## src/rtl/diff_comm_pkg.sv

```systemverilog
// Shared definitions for the differential line coding blocks: framer state
// encoding, default sync/word geometry and a counter-width helper.
package diff_comm_pkg;

  localparam int unsigned SYNC_W_DEF      = 8;
  localparam logic [7:0]  SYNC_WORD_DEF   = 8'h47;
  localparam int unsigned WORD_W_DEF      = 8;
  localparam int unsigned FRAME_WORDS_DEF = 4;
  localparam int unsigned MAX_MISS_DEF    = 2;

  typedef enum logic [1:0] {
    HUNT       = 2'd0,
    LOCKED     = 2'd1,
    SYNC_CHECK = 2'd2
  } frm_state_e;

  // Bits needed to count 0..n-1, never less than one.
  function automatic int unsigned cnt_w(input int unsigned n);
    return (n <= 1) ? 1 : $clog2(n);
  endfunction

endpackage

```

## src/rtl/diff_dec_bit.sv

```systemverilog
// Differential bit decoder: decoded bit = current input XOR previous accepted
// input, with a registered copy and one-cycle valid pulse.
module diff_dec_bit (
  input  logic clock,
  input  logic reset,
  input  logic enable_i,
  input  logic in_valid_i,
  input  logic in_i,
  output logic accept_c_o,
  output logic dec_c_o,
  output logic bit_out_o,
  output logic bit_valid_o
);

  logic prev_q;

  assign accept_c_o = enable_i & in_valid_i;
  assign dec_c_o    = in_i ^ prev_q;

  always_ff @(posedge clock or posedge reset) begin
    if (reset) begin
      prev_q      <= 1'b0;
      bit_out_o   <= 1'b0;
      bit_valid_o <= 1'b0;
    end else begin
      bit_valid_o <= accept_c_o;
      if (accept_c_o) begin
        prev_q    <= in_i;
        bit_out_o <= dec_c_o;
      end
    end
  end

endmodule

```

## src/rtl/diff_dec_framer.sv

```systemverilog
// Differential decoder plus sync-word framer: hunts for the sync word,
// deserialises fixed-length frames and flywheels over isolated sync misses.
module diff_dec_framer
  import diff_comm_pkg::*;
#(
  parameter int unsigned       SYNC_W      = SYNC_W_DEF,
  parameter logic [SYNC_W-1:0] SYNC_WORD   = SYNC_W'(SYNC_WORD_DEF),
  parameter int unsigned       WORD_W      = WORD_W_DEF,
  parameter int unsigned       FRAME_WORDS = FRAME_WORDS_DEF,
  parameter int unsigned       MAX_MISS    = MAX_MISS_DEF
) (
  input  logic              clock,
  input  logic              reset,
  input  logic              enable,
  input  logic              in_valid,
  input  logic              in,
  output logic              bit_out,
  output logic              bit_valid,
  output logic [WORD_W-1:0] word_out,
  output logic              word_valid,
  output logic              locked,
  output logic              sync_err
);

  localparam int unsigned BIT_CW  = cnt_w(WORD_W);
  localparam int unsigned WORD_CW = cnt_w(FRAME_WORDS + 1);
  localparam int unsigned MISS_CW = cnt_w(MAX_MISS + 1);
  localparam int unsigned SYNC_CW = cnt_w(SYNC_W);

  localparam logic [BIT_CW-1:0]  BIT_LAST   = BIT_CW'(WORD_W - 1);
  localparam logic [WORD_CW-1:0] FRAME_CNT  = WORD_CW'(FRAME_WORDS);
  localparam logic [MISS_CW-1:0] MISS_LIMIT = MISS_CW'(MAX_MISS);
  localparam logic [SYNC_CW-1:0] SYNC_LAST  = SYNC_CW'(SYNC_W - 1);

  logic accept_c;
  logic dec_c;

  diff_dec_bit u_bit (
    .clock       (clock),
    .reset       (reset),
    .enable_i    (enable),
    .in_valid_i  (in_valid),
    .in_i        (in),
    .accept_c_o  (accept_c),
    .dec_c_o     (dec_c),
    .bit_out_o   (bit_out),
    .bit_valid_o (bit_valid)
  );

  frm_state_e          state_q;
  logic [SYNC_W-2:0]   sync_sr_q;
  logic [WORD_W-2:0]   word_sr_q;
  logic [BIT_CW-1:0]   bit_cnt_q;
  logic [WORD_CW-1:0]  word_cnt_q;
  logic [MISS_CW-1:0]  miss_cnt_q;
  logic [SYNC_CW-1:0]  sync_cnt_q;
  logic [WORD_W-1:0]   word_out_q;
  logic                word_valid_q;
  logic                locked_q;
  logic                sync_err_q;

  // Shift registers keep only the older bits; the newest bit is the live decode.
  logic [SYNC_W-1:0]  sync_shift_c;
  logic [WORD_W-1:0]  word_shift_c;
  logic [WORD_CW-1:0] word_cnt_inc_c;
  logic [MISS_CW-1:0] miss_inc_c;

  assign sync_shift_c   = {sync_sr_q, dec_c};
  assign word_shift_c   = {word_sr_q, dec_c};
  assign word_cnt_inc_c = word_cnt_q + WORD_CW'(1);
  assign miss_inc_c     = miss_cnt_q + MISS_CW'(1);

  always_ff @(posedge clock or posedge reset) begin
    if (reset) begin
      state_q      <= HUNT;
      sync_sr_q    <= '0;
      word_sr_q    <= '0;
      bit_cnt_q    <= '0;
      word_cnt_q   <= '0;
      miss_cnt_q   <= '0;
      sync_cnt_q   <= '0;
      word_out_q   <= '0;
      word_valid_q <= 1'b0;
      locked_q     <= 1'b0;
      sync_err_q   <= 1'b0;
    end else begin
      word_valid_q <= 1'b0;
      sync_err_q   <= 1'b0;
      if (accept_c) begin
        unique case (state_q)
          HUNT: begin
            sync_sr_q <= sync_shift_c[SYNC_W-2:0];
            if (sync_shift_c == SYNC_WORD) begin
              state_q    <= LOCKED;
              locked_q   <= 1'b1;
              bit_cnt_q  <= '0;
              word_cnt_q <= '0;
              miss_cnt_q <= '0;
            end
          end
          LOCKED: begin
            word_sr_q <= word_shift_c[WORD_W-2:0];
            if (bit_cnt_q == BIT_LAST) begin
              word_out_q   <= word_shift_c;
              word_valid_q <= 1'b1;
              bit_cnt_q    <= '0;
              word_cnt_q   <= word_cnt_inc_c;
              if (word_cnt_inc_c == FRAME_CNT) begin
                state_q    <= SYNC_CHECK;
                sync_cnt_q <= '0;
              end
            end else begin
              bit_cnt_q <= bit_cnt_q + BIT_CW'(1);
            end
          end
          SYNC_CHECK: begin
            sync_sr_q <= sync_shift_c[SYNC_W-2:0];
            if (sync_cnt_q == SYNC_LAST) begin
              sync_cnt_q <= '0;
              word_cnt_q <= '0;
              bit_cnt_q  <= '0;
              if (sync_shift_c == SYNC_WORD) begin
                miss_cnt_q <= '0;
                state_q    <= LOCKED;
              end else begin
                sync_err_q <= 1'b1;
                miss_cnt_q <= miss_inc_c;
                if (miss_inc_c == MISS_LIMIT) begin
                  // Lock lost: restart the sliding search from an empty window.
                  state_q   <= HUNT;
                  locked_q  <= 1'b0;
                  sync_sr_q <= '0;
                end else begin
                  state_q <= LOCKED;
                end
              end
            end else begin
              sync_cnt_q <= sync_cnt_q + SYNC_CW'(1);
            end
          end
          default: state_q <= HUNT;
        endcase
      end
    end
  end

  assign word_out   = word_out_q;
  assign word_valid = word_valid_q;
  assign locked     = locked_q;
  assign sync_err   = sync_err_q;

endmodule
```

## config.mk

```make
export PLATFORM = asap7
export DESIGN_NAME = diff_dec_framer
export DESIGN_NICKNAME = d
export VERILOG_FILES = /design/src/rtl/diff_comm_pkg.sv /design/src/rtl/diff_dec_bit.sv /design/src/rtl/diff_dec_framer.sv
export SDC_FILE = /design/constraint.sdc
export NUM_CORES = 1
export LEC_CHECK = 0
export BUFFER_PORTS_ARGS = -buffer_cell BUFx2_ASAP7_75t_R
export CAP_MARGIN = 20
export CORE_UTILIZATION = 25
export CORNER = TC
export CTS_BUF_LIST = BUFx8_ASAP7_75t_R
export DETAILED_ROUTE_END_ITERATION = 16
export PLACE_DENSITY_LB_ADDON = 0.15
export RECOVER_POWER = 25
export SYNTH_ARGS = -nofsm -noshare
export SYNTH_HDL_FRONTEND = slang
export SYNTH_HIERARCHICAL = 1
export SYNTH_MINIMUM_KEEP_SIZE = 0
export SYNTH_SLANG_ARGS = --single-unit
export TNS_END_PERCENT = 1
```

## constraint.sdc

```tcl
# times in ps, capacitances in fF
create_clock -name clock -period 320 [get_ports clock]
set_clock_uncertainty 10 [all_clocks]
set_input_delay 0 -clock clock [delete_from_list [all_inputs] [get_ports clock]]
set_output_delay 0 -clock clock [all_outputs]
set_load 0.5 [all_outputs]
```

==> impl_metrics.csv, run 1 <==
group,metric,value,unit
global_routing,grt_max_degree,39,
clocking,cts.sinks,41,
yosys,seq_area_frac_synth,0.491,
setup_path,crit_type,"reg -> reg",
yosys,synth-simple-area-share,0.222,
setup_path,r2r-start,"u_bit/prev_q",
clocking,postCtsSetupBuffers,0,
run,max_cap_viol_count,0,
finish,mostFrequentLayoutCells,"DFFASRHQNx1 (41), TIEHIx1 (41), INVx1 (30), BUFx2 (30), NAND2x1 (20)",
timing,min_period,292,ps
placement,hpwl,390,um
route,m4_length,36,um
floorplan,fp.coreArea,124,um^2
min_path,hold_class,"in -> reg",
route,ant_nets,0,
setup_path,cp_top_family,"compound AO/OA/AOI/OAI gates",
route,wire_per_inst,1.54,um
finish,antenna_cells_inserted,0,
setup_path,path_max_fanout,6,
floorplan,ios,18,
finish,fin_util,0.313,
setup_path,path_cells,"XNOR2x1 > NAND2x1 > OR5x1 > AO221x2 > AO222x2",
clocking,cts_buffers,5,
yosys,synthesis.area,31.6,um^2
route,drtIter0Drc,52,
setup_path,critical-path-slowest-cell,"DFFASRHQNx1",
finish,final.fill_count,589,
setup_path,critPathLaunchType,"register",
yosys,syn_avg_cell_area,0.147,um^2
yosys,synth-compound-area-share,0.206,
route,highest_layer,"M5",
route,routed-wl-m3,279,um
timing,max_clock_freq,3420,MHz
clocking,clk_pin_slew_worst_paths,17,ps
setup_path,critPathCaptureType,"register",
yosys,ys_types,34,
route,dr.pass1.iters,3,
floorplan,die_height,13.2,um
route,drc,0,
global_routing,grt_usage,0.0412,
global_routing,overflow,0,
yosys,synth-xor-area-share,0.00553,
clocking,cts-root-buf,"BUFx8",
timing,fin_crit_sh,0.914,
clocking,cts.path.max_buffers,2,
timing,finalHoldViolCount,0,
setup_path,crit_required,353,ps
yosys,synth.top_cells.by_area,"DFFASRHQNx1 (49%), NAND2x1 (5.5%), OA21x2 (4.2%)",
global_routing,grt_pass1_wl,940,um
timing,fin_ws,27.6,ps
finish,area_growth,22.4,%
placement,place.gp.congestion,0.514,
clocking,cts_resized,0,
power,power,0.651,mW
yosys,synthAdderAreaFrac,0,
outcome,status,"finished, final reports clean",
placement,io_buffers,17,
finish,fin_nets,292,
timing,fin_setup_tns,0,ps
timing,setup_viol,0,
setup_path,crit_arrival,325,ps
route,vias,2107,
clocking,cts_tree,"done",
floorplan,die_w,13.2,um
timing,slew_viol_final,0,
finish,drive_gt1_frac,0.292,
power,power.density,16800,mW/mm^2
placement,pre_cts_slack,29.2,ps
min_path,hp-start,"in",
route,wl_m2,235,um
timing,tightest_slew,168,ps
clocking,cts.htree.levels,2,
power,peakVddDrop,6280,uV
yosys,synth_comb_area_leader,"simple AND/OR/NAND/NOR gates",
floorplan,dieArea,175,um^2
yosys,synth_top_area_cell,"DFFASRHQNx1",
yosys,yosys.area.top_type_share,0.491,
yosys,synth_seq_cells,41,
setup_path,rrSetupSlack,28,ps
setup_path,critPathLaunch,"u_bit/prev_q",
power,cellLeakagePower,24.9,nW
setup_path,critPathBufInv,0,
timing,maxSlewHeadroom,0.476,
route,via_per_inst,5.69,
route,routed_wl,568,um
yosys,synth_cells,215,
timing,grt_setup_unrepaired,"false",
clocking,insertion_delay,49,ps
setup_path,slowest_delay,70,ps
floorplan,std_cell_rows,41,
floorplan,initial_core_util,0.256,
yosys,yosysWarnings,33,
global_routing,grt_pass1_vias,1976,
==> sequential cells by signal, summed over array words and instances, names as in the netlist, 2 cells and up <==
register	flops
word_out	8
sync_sr_q	7
word_sr_q	7
bit_cnt_q	3
sync_cnt_q	3
word_cnt_q	3
miss_cnt_q	2
state_q	2
==> what timing repair did <==
action | CTS | global route
hold endpoints to repair | 47 | 0
hold buffers | 12 | 0
endpoints found under the setup margin | 0 | 0
==> metal layers <==
metal / track usage / up-vias
M7: 0 / -
M6: 0 / 0
M4: 0.0173 / 14
M3: 0.0800 / 62
M2: 0.0916 / 1194
M5: 0.0138 / 0
M1: - / 837
==> layout make-up <==
class | count | area, um^2 | share of cell area
tie | 41 | 1.79 | 0.0463
tap | 82 | 2.39 | 0.0618
clock inverter | 3 | 0.204 | 0.00527
sequential | 41 | 15.5 | 0.402
multi-input combinational | 129 | 13.7 | 0.354
inverter | 33 | 1.49 | 0.0384
clock buffer | 5 | 0.875 | 0.0226
timing repair buffer | 36 | 2.71 | 0.0701
==> path summary, 6_finish.rpt <==
check,endpoint,depth (start not counted)
max,word_cnt_q[2],5
min,word_sr_q[0],4
max reg2reg,word_cnt_q[2],5
min reg2reg,word_sr_q[6],1
max in group asynchronous,miss_cnt_q[0],5
min in group asynchronous,u_bit/bit_valid_o,6
==> cells in the mapped netlist, drive strengths merged <==
cell,instances
AND5,6
OA31,1
AO32,4
NOR3,2
AND3,12
OR4,2
NOR2,10
AOI21,9
AO211,1
OA21,13
OR5,2
BUF,10
AO221,5
AND4,3
OA211,3
OAI21,6
NAND2,21
INV,33
AO21,7
XNOR2,1
OR2,5
AND2,7
TIEHI,2
DFFASRHQN,41
OR3,4
AO222,1
AOI22,4
==> logic make-up after synthesis <==
| group | after synthesis |
|---|---|
| AOI/OAI and AO/OA | 54 |
| other | 2 |
| and+or+nand+nor | 74 |
| DFF | 41 |
| buffers and inverters | 43 |
| xor gates and xnor gates | 1 |
==> where the power goes <==
group	switching [mW]	internal [mW]	total, mW
clock	0.0541	0.0566	0.111
sequential	0.0587	0.234	0.293
combinational	0.125	0.122	0.247
==> metrics by stage <==
step	area, um^2	std cells	hold WS [ps]
finish	38.7	370	5.07
global route	38.7	370	5.67
CTS	38.7	370	3.60
detailed placement	36.8	350	-3.92
global placement	36.8	350	-4.04
floorplan	33.3	254	-24.5
==> worst reg2reg max path: stages, from the launching register on <==
cell and delay, ps:
DFFASRHQNx1 70, XNOR2x1 35, NAND2x1 14, OR5x1 62
AO221x2 50, AO222x2 46
No activity file was read; power rests on OpenSTA's default activity.
==> inputs of run 2 (changes only) <==
- RECOVER_POWER: 25 -> 100
==> run 2 against run 1 <==
  * Sequential share of layout area increased by 0.061 points
  * Largest power group unchanged
  * Highest routed layer unchanged
  * Register-to-register slack got worse by 3 ps
  * Cell area decreased by 0.15%
==> impl_metrics.csv, run 2 (synthesized netlist as in run 1, its figures left out) <==
group,metric,value,unit
timing,max_clock_freq,3390,MHz
route,wire_per_inst,1.54,um
clocking,clk_pin_slew_worst_paths,17,ps
route,m4_length,36,um
route,vias,2107,
route,routed-wl-m3,279,um
placement,hpwl,390,um
run,max_cap_viol_count,0,
timing,fin_setup_tns,0,ps
finish,register_area,15.5,um^2
clocking,cts_tree,"done",
placement,io_buffers,17,
global_routing,overflow,0,
clocking,cts.sinks,41,
timing,maxSlewHeadroom,0.476,
timing,min_period,295,ps
clocking,insertion_delay,49,ps
setup_path,r2r-end,"word_cnt_q[2]",
floorplan,std_cell_rows,41,
setup_path,reg2reg_depth,5,
clocking,cts.htree.levels,2,
global_routing,grt_pass1_vias,1976,
route,drc,0,
finish,largest_reg_flops,8,
finish,antenna_cells_inserted,0,
clocking,cts.path.max_buffers,2,
min_path,hold_class,"in -> reg",
timing,grt_setup_unrepaired,"false",
timing,setup_viol,0,
setup_path,critPathCaptureType,"register",
route,drtIter0Drc,52,
finish,fin_nets,292,
placement,place.gp.congestion,0.514,
min_path,hold_depth,4,
finish,final.fill_count,592,
route,dr.pass1.iters,3,
min_path,hp-start,"in",
power,cellLeakagePower,24.8,nW
route,via_per_inst,5.69,
global_routing,grt_usage,0.0412,
route,wl_m2,235,um
setup_path,crit_arrival,328,ps
global_routing,grt_pass1_wl,940,um
route,routed_wl,568,um
finish,area_growth,22.2,%
placement,dp_cells,350,
floorplan,dieArea,175,um^2
finish,mostFrequentLayoutCells,"DFFASRHQNx1 (41), TIEHIx1 (41), BUFx2 (32), INVx1 (31), NAND2x1 (20)",
finish,multiInputGateArea,13.7,um^2
clocking,cts_buffers,5,
setup_path,rrSetupSlack,25,ps
timing,finalHoldViolCount,0,
timing,slew_viol_final,0,
floorplan,fp.coreArea,124,um^2
timing,tightest_slew,168,ps
power,peakVddDrop,6280,uV
finish,final_cells,370,
power,power,0.650,mW
timing,fin_crit_sh,0.922,
setup_path,crit_type,"reg -> reg",
clocking,cts-root-buf,"BUFx8",
global_routing,grt_max_degree,39,
setup_path,critPathLaunchType,"register",
finish,drive_gt1_frac,0.285,
floorplan,die_height,13.2,um
floorplan,die_w,13.2,um
setup_path,r2r-start,"u_bit/prev_q",
power,power.density,16800,mW/mm^2
route,ant_nets,0,
setup_path,path_max_fanout,6,
min_path,holdPathEnd,"word_sr_q[0]",
setup_path,crit_required,353,ps
floorplan,ios,18,
clocking,postCtsSetupBuffers,0,
floorplan,initial_core_util,0.256,
outcome,status,"finished, final reports clean",
[run 2: critical path, stage by stage (launching register included)]
cell	delay, ps
DFFASRHQNx1	70
XNOR2x1	35
NAND2x1	13
OR5x1	62
AO221x1	50
AO222x2	48
[run 2: through the flow]
stage               hold slack, ps  utilization  instance area, um^2  setup WS [ps]
finish                        5.07        0.312                 38.7           24.9
global route                  5.67        0.312                 38.7           16.8
CTS                           3.60        0.313                 38.7           26.8
detailed placement           -3.92        0.297                 36.8           29.2
global placement             -4.04        0.297                 36.8           32.7
floorplan                    -24.5            -                 33.3           43.3
[run 2: how the worst max path moves through the flow]
stage	cells past startpoint	end	from
global placement	5	word_cnt_q[2]	u_bit/prev_q
detailed placement	5	word_cnt_q[2]	u_bit/prev_q
global route	5	word_cnt_q[2]	u_bit/prev_q
CTS	5	word_cnt_q[2]	u_bit/prev_q
finish	5	word_cnt_q[2]	u_bit/prev_q
floorplan	5	word_cnt_q[2]	u_bit/prev_q
[run 2: cell type report]
type	instances	share of cell area
multi-input cells	129	0.354
flip-flops and latches	41	0.402
clock inverters	3	0.00528
repair buffers	36	0.0694
well taps	82	0.0619
tie cells	41	0.0464
clock buffers	5	0.0226
inverters	33	0.0381
[run 2: timing repair]
| item | in CTS | in global routing |
|---|---|---|
| hold endpoints to repair | 47 | 0 |
| gates resized for setup | 0 | 0 |
| hold buffers | 12 | 0 |
[run 2: report_power, final]
part           internal (mW)  total (mW)  switching (mW)  leakage, nW
combinational          0.121       0.246           0.125         15.8
sequential             0.234       0.293          0.0586         7.54
clock                 0.0566       0.111          0.0541         1.40
[run 2: layer usage]
layer,part of all wire,vias up,track usage
M1,-,837,-
M2,0.41,1194,0.0916
M3,0.49,62,0.0800
M4,0.063,14,0.0173
M5,0.030,0,0.0138
M6,0,0,0
M7,0,-,0
==> inputs of run 3 (changes only) <==
- SYNTH_HIERARCHICAL: 1 -> unset
- SYNTH_MINIMUM_KEEP_SIZE: 0 -> unset
==> run 3 against run 2 <==
  * Critical path type unchanged
  * Clock power about the same
  * Global-route usage up 0.14 points
  * Utilization down 0.10 points
  * Highest routed layer unchanged
  * Combinational power is 27% lower
  * Sequential cell count is the same
  * Power is 13% lower
  * Via count shrank 5.8%
  * First-iteration DRC count down 9.6%
  * Sequential power is 5% lower
  * Synthesized area down 6.0%
  * Wire length down 5.1%
==> impl_metrics.csv, run 3 <==
group,metric,value,unit
outcome,status,"finished, final reports clean",
setup_path,crit_type,"reg -> reg",
min_path,holdPathEnd,"u_bit.bit_out_o",
clocking,cts_buffers,5,
floorplan,die_w,12.9,um
global_routing,grt_max_degree,42,
yosys,synth.most_common_cell,"DFFASRHQNx1",
placement,io_buffers,17,
route,routed-wl-m3,268,um
finish,stdcell_area,36.5,um^2
setup_path,path_cells,"OR3x1 > OR4x2 > NAND2x1 > OA21x2 > AOI22x1",
clocking,cts_tree,"done",
finish,mostFrequentLayoutCells,"DFFASRHQNx1 (41), TIEHIx1 (41), INVx1 (31), BUFx2 (28), NAND2x1 (18)",
setup_path,path_max_fanout,5,
setup_path,slowest_delay,76,ps
placement,place.gp.congestion,0.517,
setup_path,cp_top_family,"simple AND/OR/NAND/NOR gates",
yosys,syn_avg_cell_area,0.151,um^2
clocking,cts.path.max_buffers,2,
floorplan,initial_core_util,0.253,
finish,final_cells,349,
floorplan,std_cell_rows,40,
placement,dp_cells,333,
yosys,synthesis.area,29.7,um^2
yosys,seq_area_frac_synth,0.523,
route,drtIter0Drc,47,
global_routing,overflow,0,
clocking,cts-root-buf,"BUFx8",
yosys,synth_top_area_cell,"DFFASRHQNx1",
clocking,cts_resized,0,
setup_path,critPathBufInv,0,
global_routing,grt_usage,0.0426,
route,dr.pass1.iters,2,
timing,setup_viol,0,
setup_path,reg2reg_depth,5,
setup_path,critPathCaptureType,"register",
setup_path,critPathLaunchType,"register",
setup_path,r2r-start,"sync_cnt_q[1]",
clocking,cts.htree.levels,2,
timing,min_period,289,ps
yosys,yosys.area.top_type_share,0.523,
route,m4_length,30,um
setup_path,r2r-end,"word_cnt_q[2]",
global_routing,grt_pass1_vias,1879,
timing,max_clock_freq,3460,MHz
route,wl_m2,226,um
setup_path,crit_required,352,ps
clocking,postCtsSetupBuffers,0,
floorplan,dieArea,166,um^2
timing,grt_setup_unrepaired,"false",
timing,fin_ws,31.4,ps
finish,antenna_cells_inserted,0,
run,max_cap_viol_count,0,
yosys,ys_types,32,
finish,largest_reg_flops,8,
placement,placed_area,34.9,um^2
yosys,synth_commonest_cells,"DFFASRHQNx1 (41), INVx1 (31), NAND2x1 (18)",
route,vias,1984,
power,power.density,15600,mW/mm^2
min_path,hold_class,"in -> reg",
yosys,yosysWarnings,1,
route,via_per_inst,5.68,
timing,finalHoldViolCount,0,
yosys,synth_seq_cells,41,
finish,drive_gt1_frac,0.271,
min_path,hp-start,"in_valid",
placement,pre_cts_slack,37.7,ps
route,ant_nets,0,
setup_path,rrSetupSlack,31,ps
yosys,synthArstFlopShare,1.00,
setup_path,critical-path-slowest-cell,"DFFASRHQNx1",
route,routed_wl,539,um
power,cellLeakagePower,23.2,nW
finish,fin_nets,273,
clocking,clk_pin_slew_worst_paths,17,ps
route,drc,0,
floorplan,ios,18,
timing,maxSlewHeadroom,0.434,
clocking,cts.sinks,41,
floorplan,fp.coreArea,117,um^2
yosys,synth_cells,197,
yosys,synth.top_cells.by_area,"DFFASRHQNx1 (52%), OA21x2 (5.8%), AOI21x1 (5.5%)",
timing,fin_setup_tns,0,ps
timing,fin_crit_sh,0.902,
floorplan,die_height,12.9,um
global_routing,grt_pass1_wl,899,um
setup_path,crit_arrival,321,ps
route,wire_per_inst,1.54,um
timing,holdWs,4.50,ps
power,peakVddDrop,3420,uV
min_path,hold_depth,4,
placement,hpwl,372,um
timing,tightest_slew,181,ps
clocking,insertion_delay,49,ps
finish,area_growth,22.8,%
timing,slew_viol_final,0,
yosys,synth_flop_cell,"DFFASRHQNx1",
## run 3: how the worst max path moves through the flow
stage / startpoint / to / slack [ps] / cells past startpoint
detailed placement: sync_cnt_q[1] / word_cnt_q[2] / 38 / 5
CTS: sync_cnt_q[1] / word_cnt_q[2] / 35 / 5
global placement: sync_cnt_q[1] / word_cnt_q[2] / 41 / 5
global route: sync_cnt_q[1] / word_cnt_q[2] / 24 / 5
floorplan: sync_cnt_q[0] / word_cnt_q[2] / 55 / 5
finish: sync_cnt_q[1] / word_cnt_q[2] / 31 / 5
## run 3: layout make-up
class	count	area [um^2]
Sequential cell	41	15.5
Tap cell	80	2.33
Multi-Input combinational cell	117	12.1
Tie cell	41	1.79
Fill cell	569	80.7
Inverter	32	1.43
Clock inverter	3	0.204
Clock buffer	5	0.875
Timing Repair Buffer	30	2.22
## run 3: layer usage
layer / part of all wire / global-route usage / up-vias
M1: - / - / 767
M2: 0.42 / 0.0944 / 1141
M3: 0.50 / 0.0845 / 62
M4: 0.056 / 0.0168 / 14
M5: 0.026 / 0.0137 / 0
M6: 0 / 0 / 0
M7: 0 / 0 / -
## run 3: per-stage QoR
step / utilization / total power [mW]
after floorplan: - / 0.424
after global placement: 0.298 / 0.460
after detailed placement: 0.298 / 0.459
after CTS: 0.312 / 0.574
after global routing: 0.311 / 0.594
final: 0.311 / 0.568
## run 3: cell families after synthesis
kind of cell    after synthesis  synth area share
compound gates               56             0.216
xor+xnor                      1           0.00540
buf+inv                      38            0.0682
flops                        41             0.523
other cells                   1           0.00147
simple gates                 60             0.185
## run 3: where the power goes
group | switching (mW) | internal (mW)
logic | 0.0933 | 0.0859
registers | 0.0528 | 0.224
clock network | 0.0556 | 0.0564
total | 0.202 | 0.367
## run 3: worst register-to-register path, delay by kind of cell (launching register included)
kind | cells | stage delay (ps)
DFF | 1 | 76
AOI/OAI and AO/OA | 2 | 60
and+or+nand+nor | 3 | 136
## run 3: timing repair
item                                   4_1_cts  5_1_grt
setup endpoints to repair                    0        0
hold buffers                                 8        0
endpoints found under the hold margin       44        0
